[src/rtl/prog_loader_pkg.sv]
// prog_loader_pkg: shared types and constants for the boot-time program loader.
//   state_e - loader FSM states
//   MAGIC   - frame start byte
//   ByteW / WordW / CountW - stream byte, instruction word and word-count widths
package prog_loader_pkg;

    localparam int unsigned ByteW  = 8;
    localparam int unsigned WordW  = 32;
    localparam int unsigned CountW = 16;

    localparam logic [ByteW-1:0] MAGIC = 8'hA5;

    typedef enum logic [2:0] {
        StIdle,
        StCntHi,
        StCntLo,
        StData,
        StChk,
        StDone,
        StErr
    } state_e;

endpackage

[src/rtl/prog_loader_byte_packer.sv]
// byte_packer: assembles four stream bytes into one big-endian 32-bit word.
//   clk_i, rst_ni  - clock, async active-low reset
//   clear_i        - drop any partial word and restart at byte 0
//   byte_valid_i   - byte_i is accepted this cycle
//   byte_i         - incoming byte (first byte of a word lands in bits 31:24)
//   word_o         - assembled word, valid while word_ready_o is high
//   word_ready_o   - combinational: this cycle's byte completes a word
module byte_packer
    import prog_loader_pkg::*;
(
    input  logic             clk_i,
    input  logic             rst_ni,
    input  logic             clear_i,
    input  logic             byte_valid_i,
    input  logic [ByteW-1:0] byte_i,
    output logic [WordW-1:0] word_o,
    output logic             word_ready_o
);

    logic [1:0]             idx_q;
    logic [WordW-ByteW-1:0] shift_q;

    // The 4th byte is not stored; it is merged straight into the output word.
    assign word_ready_o = byte_valid_i && (idx_q == 2'd3);
    assign word_o       = {shift_q, byte_i};

    always_ff @(posedge clk_i or negedge rst_ni) begin
        if (!rst_ni) begin
            idx_q   <= 2'd0;
            shift_q <= '0;
        end else if (clear_i) begin
            idx_q   <= 2'd0;
            shift_q <= '0;
        end else if (byte_valid_i) begin
            idx_q   <= idx_q + 2'd1;
            shift_q <= {shift_q[WordW-2*ByteW-1:0], byte_i};
        end
    end

endmodule

[src/rtl/prog_loader.sv]
// prog_loader: boot-time instruction-memory writer. Parses a framed byte stream
// (A5, count_hi, count_lo, 4*N data bytes [, checksum]), writes big-endian words
// to consecutive word addresses from BASE_ADDR and releases the CPU when done.
// Optional feature macro: PROG_LOADER_CHECKSUM_EN (trailing XOR checksum byte).
//   clk_i, rst_ni          - clock, async active-low reset
//   in_valid_i, in_data_i  - byte stream input
//   in_ready_o             - byte accepted when in_valid_i & in_ready_o
//   imem_we_o, imem_addr_o, imem_wdata_o - one-cycle program memory write
//   cpu_hold_o             - hold CPU while high
//   done_o, error_o        - sticky success / bad frame flags
//   words_written_o        - words written so far
module prog_loader
    import prog_loader_pkg::*;
#(
    parameter logic [31:0] BASE_ADDR = 32'h0000_0000,
    parameter int unsigned MAX_WORDS = 1024
) (
    input  logic              clk_i,
    input  logic              rst_ni,
    input  logic              in_valid_i,
    input  logic [ByteW-1:0]  in_data_i,
    output logic              in_ready_o,
    output logic              imem_we_o,
    output logic [31:0]       imem_addr_o,
    output logic [WordW-1:0]  imem_wdata_o,
    output logic              cpu_hold_o,
    output logic              done_o,
    output logic              error_o,
    output logic [CountW-1:0] words_written_o
);

`ifdef PROG_LOADER_CHECKSUM_EN
    localparam state_e EndState = StChk;
`else
    localparam state_e EndState = StDone;
`endif

    state_e            state_q, state_d;
    logic [ByteW-1:0]  cnt_hi_q;
    logic [CountW-1:0] count_q, words_q;
    logic              in_ready_q, imem_we_q, cpu_hold_q, done_q, error_q;
    logic [31:0]       imem_addr_q;
    logic [WordW-1:0]  imem_wdata_q;

    logic              fire, data_fire, word_ready, last_word;
    logic [CountW-1:0] hdr_count, words_inc;
    logic [WordW-1:0]  packed_word;

    assign fire      = in_valid_i && in_ready_q;
    assign data_fire = fire && (state_q == StData);
    assign hdr_count = {cnt_hi_q, in_data_i};
    assign words_inc = words_q + 16'd1;
    assign last_word = word_ready && (words_inc == count_q);

    // Packer is held clear outside DATA so every frame starts at byte 0.
    byte_packer u_packer (
        .clk_i        (clk_i),
        .rst_ni       (rst_ni),
        .clear_i      (state_q != StData),
        .byte_valid_i (data_fire),
        .byte_i       (in_data_i),
        .word_o       (packed_word),
        .word_ready_o (word_ready)
    );

`ifdef PROG_LOADER_CHECKSUM_EN
    logic [ByteW-1:0] csum_q;

    always_ff @(posedge clk_i or negedge rst_ni) begin
        if (!rst_ni) begin
            csum_q <= '0;
        end else if (fire && state_q == StCntLo) begin
            csum_q <= '0;
        end else if (data_fire) begin
            csum_q <= csum_q ^ in_data_i;
        end
    end
`endif

    always_comb begin
        state_d = state_q;
        if (fire) begin
            unique case (state_q)
                StIdle:  if (in_data_i == MAGIC) state_d = StCntHi;
                StCntHi: state_d = StCntLo;
                StCntLo: begin
                    if ({16'd0, hdr_count} > MAX_WORDS) state_d = StErr;
                    else if (hdr_count == '0)           state_d = EndState;
                    else                                state_d = StData;
                end
                StData:  if (last_word) state_d = EndState;
`ifdef PROG_LOADER_CHECKSUM_EN
                StChk:   state_d = (in_data_i == csum_q) ? StDone : StErr;
`endif
                default: state_d = state_q;
            endcase
        end
    end

    // Status outputs are registered from the next state so they change together
    // with the state; the final data write and the release share one edge.
    always_ff @(posedge clk_i or negedge rst_ni) begin
        if (!rst_ni) begin
            state_q      <= StIdle;
            cnt_hi_q     <= '0;
            count_q      <= '0;
            words_q      <= '0;
            in_ready_q   <= 1'b1;
            imem_we_q    <= 1'b0;
            imem_addr_q  <= BASE_ADDR;
            imem_wdata_q <= '0;
            cpu_hold_q   <= 1'b1;
            done_q       <= 1'b0;
            error_q      <= 1'b0;
        end else begin
            state_q    <= state_d;
            in_ready_q <= (state_d != StDone);
            cpu_hold_q <= (state_d != StDone);
            done_q     <= (state_d == StDone);
            error_q    <= (state_d == StErr);
            imem_we_q  <= 1'b0;
            if (fire && state_q == StCntHi) cnt_hi_q <= in_data_i;
            if (fire && state_q == StCntLo) count_q <= hdr_count;
            if (data_fire && word_ready) begin
                imem_we_q    <= 1'b1;
                imem_addr_q  <= BASE_ADDR + {14'd0, words_q, 2'b00};
                imem_wdata_q <= packed_word;
                words_q      <= words_inc;
            end
        end
    end

    assign in_ready_o      = in_ready_q;
    assign imem_we_o       = imem_we_q;
    assign imem_addr_o     = imem_addr_q;
    assign imem_wdata_o    = imem_wdata_q;
    assign cpu_hold_o      = cpu_hold_q;
    assign done_o          = done_q;
    assign error_o         = error_q;
    assign words_written_o = words_q;

endmodule
[config.mk]
export PLATFORM = asap7
export DESIGN_NAME = prog_loader
export DESIGN_NICKNAME = d
export VERILOG_FILES = /design/src/rtl/prog_loader_pkg.sv /design/src/rtl/prog_loader_byte_packer.sv /design/src/rtl/prog_loader.sv
export SDC_FILE = /design/constraint.sdc
export NUM_CORES = 1
export LEC_CHECK = 0
export BUFFER_PORTS_ARGS = -buffer_cell BUFx2_ASAP7_75t_R
export CAP_MARGIN = 5
export CELL_PAD_IN_SITES_DETAIL_PLACEMENT = 2
export CELL_PAD_IN_SITES_GLOBAL_PLACEMENT = 2
export CORE_AREA = 1 1 18.7 18.9
export CORNER = WC
export CTS_CLUSTER_DIAMETER = 5
export DETAILED_ROUTE_END_ITERATION = 10
export DIE_AREA = 0 0 19.7 19.9
export GPL_TIMING_DRIVEN = 0
export PLACE_DENSITY_LB_ADDON = 0.1
export SYNTH_ARGS = -nofsm -noshare
export SYNTH_HDL_FRONTEND = slang
export SYNTH_HIERARCHICAL = 1
export SYNTH_MINIMUM_KEEP_SIZE = 0
export SYNTH_SLANG_ARGS = --single-unit
[constraint.sdc]
# times in ps, capacitances in fF
create_clock -name clk_i -period 790 [get_ports clk_i]
set_clock_uncertainty 15 [all_clocks]
set_input_delay 118.5 -clock clk_i [delete_from_list [all_inputs] [get_ports clk_i]]
set_output_delay 118.5 -clock clk_i [all_outputs]
set_load 3 [all_outputs]
* After elaboration in Yosys (flattened, before gate mapping)
Cells that the tools add are included.
** Word-level totals
- Register bits :: 121
- Bits of input ports :: 11
- Output and inout bits :: 85
- Word-level logic and storage cells :: 46
** Operators by class
- $add $sub $neg :: 2
- Order comparisons :: 1
- Eq/ne operators :: 10
- Mux-type cells :: 11
- Reductions and logical operators :: 10
** Operators by type and width (count)
- 24-bit two-way mux :: 2
- 16-bit by 1-bit adder with 16-bit output, second input constant :: 1
- 16-bit == test :: 1
- 16-bit by 11-bit greater-than comparator with 1-bit output, second input constant :: 1
- 16-bit zero test :: 1
- 3-bit two-way mux :: 5
- 3-bit case mux with 4 select lines :: 1
- 8-bit == test, second input constant :: 1
- 1-bit logical AND :: 7
- 3-bit by 2-bit == test with 1-bit output, second input constant :: 2
- 3-bit == test, second input constant :: 2
- 2-bit two-way mux :: 2
- 3-bit by 1-bit == test with 1-bit output, second input constant :: 1
- 3-bit zero test :: 1
- 3-bit by 2-bit != test with 1-bit output, second input constant :: 1
- 3-bit != test, second input constant :: 1
- 2-bit by 1-bit adder with 2-bit output, second input constant :: 1
- 2-bit == test, second input constant :: 1
- 2-bit nonzero test :: 1
- 1-bit two-way mux :: 1

* Longest topological paths before layout
Gate-level depths: netlist of run 1.
- Word-level depth :: 8
- Mapped depth :: 16

* By module
The synthesis of run 1 kept the hierarchy.
** Modules (own cells, without submodules)
- prog_loader :: instances 1, cells an instance 487, area each 71.457 um2, seq. area each 36.013 um2
- byte_packer :: instances 1, cells an instance 148, area each 21.054 um2, seq. area each 9.856 um2

* Worst setup path after synthesis of run 1
No wires, ideal clock.
- Kind :: input port to flip-flop
- Start point :: in in_valid_i
- End point :: reg error_q (netlist: error_o)
- Setup time :: 35.1 ps
- Arrival time :: 756.8 ps
- Data required time :: 739.9 ps
- Setup slack :: -16.9 ps
- Cell stages on the path :: 16
- Buffers on the path :: 3
- Cells stage by stage :: INVx1 > OR5x1 > BUFx2 > INVx1 > BUFx12f > INVx11 > BUFx12f > OR3x1 > INVx1 > INVx1 > OR3x1 > OR5x1 > OR5x2 > AND2x4 > INVx3 > AND3x2
** On the way
- Longest elaborated chain between the ends :: 8
** RTL lines
- start, declared :: RTL line prog_loader.sv:20 : input logic in_valid_i,
- 1-bit logical AND :: RTL line prog_loader.sv:49 : assign fire = in_valid_i && in_ready_q;
- 1-bit logical AND :: RTL line prog_loader.sv:50 : assign data_fire = fire && (state_q == StData);
- named net data_fire :: RTL line prog_loader.sv:45 : logic fire, data_fire, word_ready, last_word;
- 1-bit logical AND :: RTL line prog_loader_byte_packer.sv:24 : assign word_ready_o = byte_valid_i && (idx_q == 2'd3);
- named net word_ready :: RTL line prog_loader.sv:45
- 1-bit logical AND :: RTL line prog_loader.sv:53 : assign last_word = word_ready && (words_inc == count_q);
- 3-bit two-way mux :: RTL line prog_loader.sv:91 : StData: if (last_word) state_d = EndState;
- 3-bit case mux with 4 select lines :: RTL line prog_loader.sv:83 : unique case (state_q)
- 3-bit two-way mux :: RTL line prog_loader.sv:82 : if (fire) begin
- named net state_d[2] :: RTL line prog_loader.sv:38 : state_e state_q, state_d;
- 3-bit == test :: RTL line prog_loader.sv:120 : error_q <= (state_d == StErr);
- end signal, assigned :: RTL line prog_loader.sv:120
- end, declared :: RTL line prog_loader.sv:41 : logic in_ready_q, imem_we_q, cpu_hold_q, done_q, error_q;
The timed path passes the listed nets, and every way through them passes these cells.
A chain may end at the register's enable or synchronous reset.

* Final worst setup path of run 1
- Start point :: reg state_q[0]
- End point :: reg error_q (netlist: error_o)
** On the way
- Longest elaborated chain between the ends :: 8
- Elaborated cells between the ends (all ways) :: 12
** RTL lines
- start, declared :: RTL line prog_loader.sv:38
- start signal, assigned :: RTL line prog_loader.sv:104 : state_q <= StIdle;
- start signal, assigned :: RTL line prog_loader.sv:116 : state_q <= state_d;
- 3-bit by 2-bit == test with 1-bit output :: RTL line prog_loader.sv:50
- 1-bit logical AND :: RTL line prog_loader.sv:50
- named net data_fire :: RTL line prog_loader.sv:45
- 1-bit logical AND :: RTL line prog_loader_byte_packer.sv:24
- named net word_ready :: RTL line prog_loader.sv:45
- 1-bit logical AND :: RTL line prog_loader.sv:53
- 3-bit two-way mux :: RTL line prog_loader.sv:91
- 3-bit case mux with 4 select lines :: RTL line prog_loader.sv:83
- 3-bit two-way mux :: RTL line prog_loader.sv:82
- named net state_d[2] :: RTL line prog_loader.sv:38
- 3-bit == test :: RTL line prog_loader.sv:120
The timed path passes the listed nets, and every way through them passes these cells.

==> qor.yml, run 1 <==
setup_path:
  slowest_stage: "OR5x2"
  crit_family: "simple AND/OR/NAND/NOR gates"
  worstPathCellList: "BUFx6f, OR5x2, INVx2, BUFx12f, INVx11, BUFx12f, OR3x1, INVx1, INVx2, OR3x1, OR5x1, OR5x2, AND2x4, INVx3, AND3x2"
  critPathLaunch: "state_q[0]$_DFF_PN0_"
  critical_path_buf_inv_count: 8
  r2r-start: "state_q[0]$_DFF_PN0_"
  crit_arrival_ps: 855
  max_stage_delay_ps: 97
  critPathMaxFanout: 10
  startpoint_type: "flip-flop"
  critPathCaptureType: "flip-flop"
  path_class: "flip-flop to flip-flop"
  required_ps: 872
floorplan:
  die-area_sq_um: 392
  core-area_sq_um: 315
  die_w_um: 19.7
  dieHeight_um: 19.9
  io_pins: 96
  std_cell_rows: 66
  start_util: 0.294
synthesis:
  ys_seq_area_frac: 0.496
  netlist_top_cells_area: "DFFASRHQNx1, INVx1, BUFx2"
  synth.largest_area_cell: "DFFASRHQNx1"
  synthFlopType: "DFFASRHQNx1"
  syn_area_per_cell_sq_um: 0.146
  synthDistinctLibCells: 40
  netlist_area_sq_um: 92.5
  synth_top_area_share: 0.496
  ys_seq_elements: 121
  syn_inst: 635
  synth-async-reset-ratio: 1.00
  yosysWarningCount: 33
timing:
  fmax_mhz: 1290
  relSlewSlack: 0.592
  hold_slack_ps: 23.8
  hold_viol: 0
  finalSetupViolations: 0
  fin_crit_ps: 773
  worst_slew_pin_slew_ps: 131
  slew_violations: 0
  fin_crit_sh: 0.979
cts:
  insertion_delay_ps: 125
  cts_buffer_depth: 2
  numCtsBuffers: 17
  cts.clk_slew.worst_paths_ps: 22
  cts_tree: "built"
  clockRootBuffer: "BUFx4"
  cts_sinks: 121
  cts_max_level: 4
grt:
  overflow: 0
  grt_usage: 0.0688
  grt_pass1_vias: 6179
  grt_pass1_wl_um: 3340
  grt_max_degree: 50
drt:
  dr.first_iter.drc_count: 139
  via_count: 6110
  via_per_inst: 5.96
  post-route-drc-count: 0
  dr.pass1.iters: 3
  ant_nets: 0
  wirelength_um: 2130
  wl_per_cell_um: 2.08
placed_design:
  hpwlAfterDp_um: 1600
  gp_congestion: 0.534
  placed_area_sq_um: 109
  io_buffers: 79
  dp_cells: 982
finish:
  drive_gt1_frac: 0.409
  stdcell_area_sq_um: 115
  antenna_cells: 0
  fin_cells: 1026
  final_common_cell: "BUFx2"
  layout_common_cells: "BUFx2, DFFASRHQNx1, TIEHIx1"
  fin_nets: 892
  utilization: 0.365
  area_growth_pct: 24.2
status:
  status: "complete, no violations"
power_and_ir_drop:
  p_per_area_mw_per_mm2: 3620
  p_leak_uw: 1.34
  p_total_uw: 416
  ir_worst_vdd_uv: 1080
hold_path:
  hp-class: "input port to async pin"
flow_run:
  cap_violations: 0
[sequential cells by signal, summed over array words and instances, names as in the netlist]
register          count
cnt_hi_q              8
imem_we_o             1
state_q               3
imem_wdata_o         32
imem_addr_o          16
error_o               1
u_packer/idx_q        2
u_packer/shift_q     24
count_q              16
done_o                1
cpu_hold_o            1
words_written_o      16
[layout make-up]
class | count | area, sq um
Sequential cell | 121 | 45.9
Buffer | 80 | 7.74
Tie cell | 137 | 5.99
Multi-Input combinational cell | 323 | 33.9
Tap cell | 132 | 3.85
Inverter | 107 | 4.90
Fill cell | 1864 | 200
Timing Repair Buffer | 94 | 7.54
Clock inverter | 9 | 0.744
Clock buffer | 23 | 4.37
[worst register-to-register path: cells and delay by family, from the launching register on]
kind | cells | stage delay (ps)
buf+inv | 8 | 199
flops | 1 | 92
simple gates | 7 | 441
[per-layer routing]
metal	track usage	share of wire	up-vias	routed length, um
M1	-	-	2324	-
M2	0.156	0.43	3530	925
M3	0.141	0.49	201	1050
M4	0.0198	0.048	55	102
M5	0.0186	0.027	0	57
M6	0	0	0	0
M7	0	0	-	0
[kinds of logic after synthesis]
| group | count (synthesis) | share of synthesized area |
|---|---|---|
| AOI/OAI and AO/OA | 118 | 0.133 |
| xor gates and xnor gates | 37 | 0.0643 |
| buffers and inverters | 188 | 0.137 |
| DFF | 121 | 0.496 |
| other | 3 | 0.00142 |
| and+or+nand+nor | 168 | 0.169 |
[synth_stat cells (4+ instances only)]
master       instances
NOR2x1              20
AOI21x1              7
BUFx6f              16
OR3x1               35
OR2x2                4
DFFASRHQNx1        121
AND2x2              44
NAND2x1             34
BUFx2               58
OA21x2              31
XNOR2x2             25
OA211x2             26
XOR2x2              11
INVx1              105
OAI21x1              6
AO21x1              44
OR5x1                8
[worst paths after layout]
path	slack [ps]	to	cells after the start
worst max-delay path	17	error_o$_DFF_PN0_	15
worst min-delay path	24	imem_addr_o[13]$_DFFE_PN0P_	3
worst max register to register	17	error_o$_DFF_PN0_	15
worst min register to register	72	count_q[12]$_DFFE_PN0P_	1
max in group asynchronous	540	cpu_hold_o$_DFF_PN1_	5
min in group clk_i	25	cnt_hi_q[6]$_DFFE_PN0P_	2
[through the flow]
step	setup TNS (ps)	worst slack, ps
after global placement	-2192	-126
final	0	16.6
after floorplan	0	1.13
after detailed placement	-2317	-125
after CTS	0	0.246
after global routing	-4.57	-3.94
[what timing repair did]
item | CTS | global route
hold buffers | 1 | 1
endpoints found under the setup margin | 39 | 3
gates resized for setup | 2 | 2
pin swaps | 2 | 3
hold endpoints to repair | 40 | 2
setup buffers | 3 | 8
[power breakdown]
group / total (uW) / switching, uW / leakage, uW / internal [uW]
clock: 154 / 61.3 / 0.101 / 93.0
sequential: 145 / 16.6 / 0.258 / 128
combinational: 116 / 52.6 / 0.978 / 62.6
Power figures use the tool's default switching activity.
==> run 2, diff against run 1 <==
--- a/config.mk
+++ b/config.mk
@@ -5,7 +5,6 @@
 export SDC_FILE = /design/constraint.sdc
 export NUM_CORES = 1
 export LEC_CHECK = 0
-export BUFFER_PORTS_ARGS = -buffer_cell BUFx2_ASAP7_75t_R
 export CAP_MARGIN = 5
 export CELL_PAD_IN_SITES_DETAIL_PLACEMENT = 2
 export CELL_PAD_IN_SITES_GLOBAL_PLACEMENT = 2
@@ -14,6 +13,8 @@
 export CTS_CLUSTER_DIAMETER = 5
 export DETAILED_ROUTE_END_ITERATION = 10
 export DIE_AREA = 0 0 19.7 19.9
+export DONT_BUFFER_PORTS = 1
+export GPL_ROUTABILITY_DRIVEN = 0
 export GPL_TIMING_DRIVEN = 0
 export PLACE_DENSITY_LB_ADDON = 0.1
 export SYNTH_ARGS = -nofsm -noshare
==> run 2 against run 1 <==
  * Via count down 5.8%
  * Non-clock buffer count down 75
  * Sequential power about the same
  * Cell count down 7.7%
==> qor.yml, run 2 (same netlist as run 1, synthesis figures left out) <==
timing:
  fmax_mhz: 1310  # was 1290 MHz
  fin_crit_ps: 762  # was 773 ps
  slew_violations: 0  # unchanged
  relSlewSlack: 0.670  # was 0.592
  hold_viol: 0  # unchanged
  setup_tns_ps: 0  # unchanged
  rsz0062_at_grt: "no"
  finalSetupViolations: 0  # unchanged
  worst_slew_pin_slew_ps: 106  # was 131 ps
  fin_crit_sh: 0.965  # was 0.979
  hold_slack_ps: 18.7  # was 23.8 ps
grt:
  grt_usage: 0.0683  # was 0.0688
  grt_max_degree: 122  # was 50
  grt_pass1_wl_um: 3260  # was 3340 um
  overflow: 0  # unchanged
  grt_pass1_vias: 5808  # was 6179
floorplan:
  std_cell_rows: 66  # unchanged
  core-area_sq_um: 315  # unchanged
  io_pins: 96  # unchanged
  die_w_um: 19.7  # unchanged
  die-area_sq_um: 392  # unchanged
  start_util: 0.294  # unchanged
  dieHeight_um: 19.9  # unchanged
finish:
  area_growth_pct: 18.4  # was 24.2%
  largest_reg_flops: 32  # unchanged
  fin_nets: 817  # was 892
  layout_common_cells: "DFFASRHQNx1, TIEHIx1, INVx1"  # was BUFx2, DFFASRHQNx1, TIEHIx1
  antenna_cells: 0  # unchanged
  fin_cells: 947  # was 1026
  fillers: 1772  # was 1864
  utilization: 0.348  # was 0.365
  drive_gt1_frac: 0.351  # was 0.409
  stdcell_area_sq_um: 110  # was 115 sq um
hold_path:
  whs_path_depth: 2
  hp-class: "input port to flip-flop"  # was input port to async pin
  min_from: "in_data_i[6]"
power_and_ir_drop:
  switchingPower_uw: 120  # was 131 uW
  p_int_uw: 288  # was 284 uW
  p_per_area_mw_per_mm2: 3740  # was 3620 mW/mm^2
  p_leak_uw: 1.21  # was 1.34 uW
  ir_worst_vdd_uv: 1100  # was 1080 uV
  clkPwrFrac: 0.382  # was 0.371
  p_sw_frac: 0.293  # was 0.314
  p_seq_frac: 0.356  # was 0.349
  pwr-share-comb: 0.262  # was 0.279
cts:
  cts_max_level: 4  # unchanged
  cts_buffer_depth: 2  # unchanged
  cts_sinks: 121  # unchanged
  insertion_delay_ps: 123  # was 125 ps
  clockRootBuffer: "BUFx4"  # unchanged
  cts.clk_slew.worst_paths_ps: 21  # was 22 ps
  cts_tree: "built"  # unchanged
  numCtsBuffers: 17  # unchanged
setup_path:
  crit_arrival_ps: 844  # was 855 ps
  crit_path_end: "error_o$_DFF_PN0_"  # unchanged
  max_stage_delay_ps: 97  # about the same
  r2r-start: "state_q[0]$_DFF_PN0_"  # unchanged
  required_ps: 871  # was 872 ps
  slowest_stage: "OR5x2"  # unchanged
  critPathCaptureType: "flip-flop"  # unchanged
  path_class: "flip-flop to flip-flop"  # unchanged
  startpoint_type: "flip-flop"  # unchanged
  r2r_cells: 15  # unchanged
  r2r-end: "error_o$_DFF_PN0_"  # unchanged
  ff2ff_setup_slack_ps: 28  # was 17 ps
  critPathLaunch: "state_q[0]$_DFF_PN0_"  # unchanged
  critPathMaxFanout: 10  # unchanged
  worstPathCellList: "BUFx5, OR5x2, INVx2, BUFx12f, INVx11, BUFx12f, OR3x1, INVx1, INVx2, OR3x1, OR5x1, OR5x2, AND2x4, INVx3, AND3x2"  # was BUFx6f, OR5x2, INVx2, BUFx12f, INVx11, BUFx12f, OR3x1, INVx1, INVx2, OR3x1, OR5x1, OR5x2, AND2x4, INVx3, AND3x2
drt:
  wirelength_um: 2130  # about the same
  wl_per_cell_um: 2.25  # was 2.08 um
  dr.pass1.iters: 4  # was 3
  via_count: 5755  # was 6110
  ant_nets: 0  # unchanged
  via_per_inst: 6.08  # was 5.96
  dr.first_iter.drc_count: 106  # was 139
  post-route-drc-count: 0  # unchanged
placed_design:
  dp_cells: 901  # was 982
  hpwlAfterDp_um: 1510  # was 1600 um
  placed_area_sq_um: 102  # was 109 sq um
  io_buffers: 0  # was 79
status:
  status: "complete, no violations"  # unchanged
flow_run:
  cap_violations: 0  # unchanged
run 2: cell types whose count changed in the layout (fill, tap and decap cells not counted), sizes merged:
cell  before  now
BUF      197  127
INV      116  107
run 2: worst max-delay path, delay by kind of cell, from the launching register on:
family / cells / cell delay [ps]
buffers and inverters: 8 / 196
and+or+nand+nor: 7 / 431
DFF: 1 / 85
run 2: worst min-delay path by stage:
stage,end,slack [ps]
2_1_floorplan,cpu_hold_o$_DFF_PN1_,61
3_3_place_gp,count_q[11]$_DFFE_PN0P_,78
3_5_place_dp,count_q[11]$_DFFE_PN0P_,78
4_1_cts,count_q[6]$_DFFE_PN0P_,14
5_1_grt,count_q[6]$_DFFE_PN0P_,11
6_report,count_q[6]$_DFFE_PN0P_,19
run 2: layout make-up:
class                   count  area (sq um)  area share
repair buffers             19          2.22      0.0202
inverters                 107          4.88      0.0446
multi-input cells         323          33.9       0.309
flip-flops and latches    121          45.9       0.419
clock buffers              28          5.10      0.0466
plain buffers              80          7.71      0.0704
tie cells                 137          5.99      0.0547
well taps                 132          3.85      0.0351
run 2: repair_timing:
item,4_1_cts,5_1_grt
pin swaps,2,1
setup buffers,3,2
setup endpoints to repair,39,3
endpoints found under the hold margin,137,23
hold buffers,9,3
run 2: power by group through the flow:
stage	Clock (uW)	Combinational, uW	Sequential (uW)
5_1_grt	164	113	147
6_report	156	107	146
3_5_place_dp	0	102	148
4_1_cts	160	107	146
3_3_place_gp	0	101	148
2_1_floorplan	0	94.1	145
run 2: through the flow:
step	setup WS, ps	total power (uW)
floorplan	1.13	239
global placement	-100	249
detailed placement	-103	250
CTS	9.30	412
global route	8.15	425
finish	27.9	409
run 2: per-layer routing:
metal  global-route usage  wire, um  vias to the layer above  part of all wire
M5                 0.0188        65                        0             0.030
M7                      0         0                        -                 0
M3                  0.135      1010                      203              0.47
M2                  0.154       905                     3325              0.42
M4                 0.0264       152                       57             0.071
M1                      -         -                     2170                 -
M6                      0         0                        0                 0
==> run 3, diff against run 2 <==
==> constraint.sdc (replaced) <==
# times in ps, capacitances in fF
create_clock -name clk_i -period 960 [get_ports clk_i]
set_clock_uncertainty 15 [all_clocks]
set_input_delay 144 -clock clk_i [delete_from_list [all_inputs] [get_ports clk_i]]
set_output_delay 144 -clock clk_i [all_outputs]
set_load 3 [all_outputs]
==> run 3 against run 2 <==
  * Design area fell by 1.9%
  * Non-clock buffer count fell by 17
  * Cell count fell by 1.4%
  * Wire length fell by 4.1%
  * Clock-buffer cell count fell by 6
==> qor.yml, run 3 (same netlist as run 1, synthesis figures left out) <==
floorplan:
  die-area_sq_um: 392  # unchanged
  io_pins: 96  # unchanged
  std_cell_rows: 66  # unchanged
  core-area_sq_um: 315  # unchanged
  dieHeight_um: 19.9  # unchanged
  die_w_um: 19.7  # unchanged
  start_util: 0.294  # unchanged
grt:
  grt_max_degree: 122  # unchanged
  grt_usage: 0.0657  # was 0.0683
  grt_pass1_vias: 5588  # was 5808
  grt_pass1_wl_um: 3170  # was 3260 um
  overflow: 0  # unchanged
timing:
  setup_tns_ps: 0  # unchanged
  fmax_mhz: 1110  # was 1310 MHz
  worst_slew_pin_slew_ps: 311  # was 106 ps
  finalSetupViolations: 0  # unchanged
  relSlewSlack: 0.0268  # was 0.670
  rsz0062_at_grt: "no"  # unchanged
  hold_viol: 0  # unchanged
  slew_violations: 0  # unchanged
  fin_crit_ps: 904  # was 762 ps
  fin_crit_sh: 0.941  # was 0.965
finish:
  largest_reg_flops: 32  # unchanged
  area_growth_pct: 16.1  # was 18.4%
  drive_gt1_frac: 0.337  # was 0.351
  fin_cells: 934  # was 947
  utilization: 0.341  # was 0.348
  antenna_cells: 0  # unchanged
  fin_nets: 800  # was 817
  stdcell_area_sq_um: 107  # was 110 sq um
  layout_common_cells: "DFFASRHQNx1, TIEHIx1, INVx1"  # unchanged
setup_path:
  startpoint_type: "flip-flop"  # unchanged
  path_class: "flip-flop to flip-flop"  # unchanged
  critPathMaxFanout: 10  # unchanged
  required_ps: 1062  # was 871 ps
  r2r_cells: 16  # was 15
  critPathCaptureType: "flip-flop"  # unchanged
  ff2ff_setup_slack_ps: 56  # was 28 ps
  r2r-start: "state_q[0]$_DFF_PN0_"  # unchanged
  r2r-end: "cpu_hold_o$_DFF_PN1_"  # was error_o$_DFF_PN0_
  crit_arrival_ps: 1006  # was 844 ps
cts:
  insertion_delay_ps: 123  # about the same
  cts.clk_slew.worst_paths_ps: 22  # was 21 ps
  holdBufCountCts: 1  # was 9
  cts_buffer_depth: 2  # unchanged
  cts_sinks: 121  # unchanged
  clockRootBuffer: "BUFx4"  # unchanged
  numCtsBuffers: 17  # unchanged
  cts_tree: "built"  # unchanged
  cts_setup_buffers: 0  # was 3
  cts_max_level: 4  # unchanged
hold_path:
  hp-class: "input port to flip-flop"  # unchanged
  min_from: "in_data_i[2]"  # was in_data_i[6]
  whs_path_depth: 1  # was 2
  whs_endpoint: "count_q[2]$_DFFE_PN0P_"  # was count_q[6]$_DFFE_PN0P_
drt:
  dr.pass1.iters: 3  # was 4
  wirelength_um: 2050  # was 2130 um
  via_per_inst: 6.10  # was 6.08
  via_count: 5696  # was 5755
  post-route-drc-count: 0  # unchanged
  wl_per_cell_um: 2.19  # was 2.25 um
  ant_nets: 0  # unchanged
  dr.first_iter.drc_count: 103  # was 106
power_and_ir_drop:
  clkPwrFrac: 0.377  # was 0.382
  pwr-share-comb: 0.261  # was 0.262
  p_int_uw: 226  # was 288 uW
  p_leak_uw: 1.17  # was 1.21 uW
  p_per_area_mw_per_mm2: 3080  # was 3740 mW/mm^2
  ir_worst_vdd_uv: 1050  # was 1100 uV
  p_seq_frac: 0.362  # was 0.356
  p_total_uw: 331  # was 409 uW
  p_sw_frac: 0.314  # was 0.293
  switchingPower_uw: 104  # was 120 uW
placed_design:
  hpwlAfterDp_um: 1520  # was 1510 um
  io_buffers: 0  # unchanged
  dp_cells: 901  # unchanged
  placed_area_sq_um: 102  # about the same
flow_run:
  cap_violations: 0  # unchanged
status:
  status: "complete, no violations"  # unchanged
run 3: cell count changes in the layout (fill, tap and decap cells not counted), sizes merged:
cell,before,now
BUF,127,104
INV,107,117
run 3: how the worst max path moves through the flow:
stage / startpoint / end / cells past startpoint
after floorplan: in_valid_i / error_o$_DFF_PN0_ / 16
after global placement: in_valid_i / error_o$_DFF_PN0_ / 16
after detailed placement: in_valid_i / error_o$_DFF_PN0_ / 16
after CTS: state_q[0]$_DFF_PN0_ / cpu_hold_o$_DFF_PN1_ / 16
after global routing: state_q[0]$_DFF_PN0_ / cpu_hold_o$_DFF_PN1_ / 16
final: state_q[0]$_DFF_PN0_ / cpu_hold_o$_DFF_PN1_ / 16
run 3: final cells by class:
type                       count  area (sq um)
fill                        1773           207
sequential                   121          45.9
multi-input combinational    323          33.9
buffer                        81          7.79
tie                          137          5.99
inverter                     107          4.86
clock buffer                  22          4.24
tap                          132          3.85
clock inverter                10         0.802
timing repair buffer           1         0.175
run 3: power groups by stage:
stage | Clock, uW | Combinational [uW] | Sequential [uW]
floorplan | 0 | 77.5 | 119
global placement | 0 | 82.9 | 122
detailed placement | 0 | 84.3 | 122
CTS | 128 | 87.2 | 120
global route | 131 | 91.5 | 122
finish | 125 | 86.5 | 120
run 3: per-stage QoR:
stage | hold WS [ps] | setup slack [ps]
finish | 13.3 | 56.3
CTS | 7.60 | 46.0
global route | 3.77 | 18.0
global placement | 77.8 | 19.3
floorplan | 72.4 | 128
detailed placement | 79.1 | 22.2
run 3: per-layer routing:
| metal | vias to the layer above | share of wire | GRT usage | routed length, um |
|---|---|---|---|---|
| M7 | - | 0 | 0 | 0 |
| M6 | 0 | 0 | 0 | 0 |
| M5 | 0 | 0.022 | 0.0152 | 46 |
| M4 | 51 | 0.068 | 0.0257 | 140 |
| M3 | 200 | 0.49 | 0.132 | 997 |
| M2 | 3305 | 0.42 | 0.148 | 863 |
| M1 | 2140 | - | - | - |
run 3: worst max-delay path, stage by stage, from the launching register on:
cell and delay [ps]:
DFFASRHQNx1 85, BUFx5 48, OR5x1 109, BUFx2 69, INVx1 40, BUFx12f 40, INVx11 17, BUFx12f 29
OR3x1 50, INVx1 17, INVx1 33, OR3x1 51, OR5x1 79, OR5x1 83, AO21x1 43, BUFx6f 30
OR3x2 51
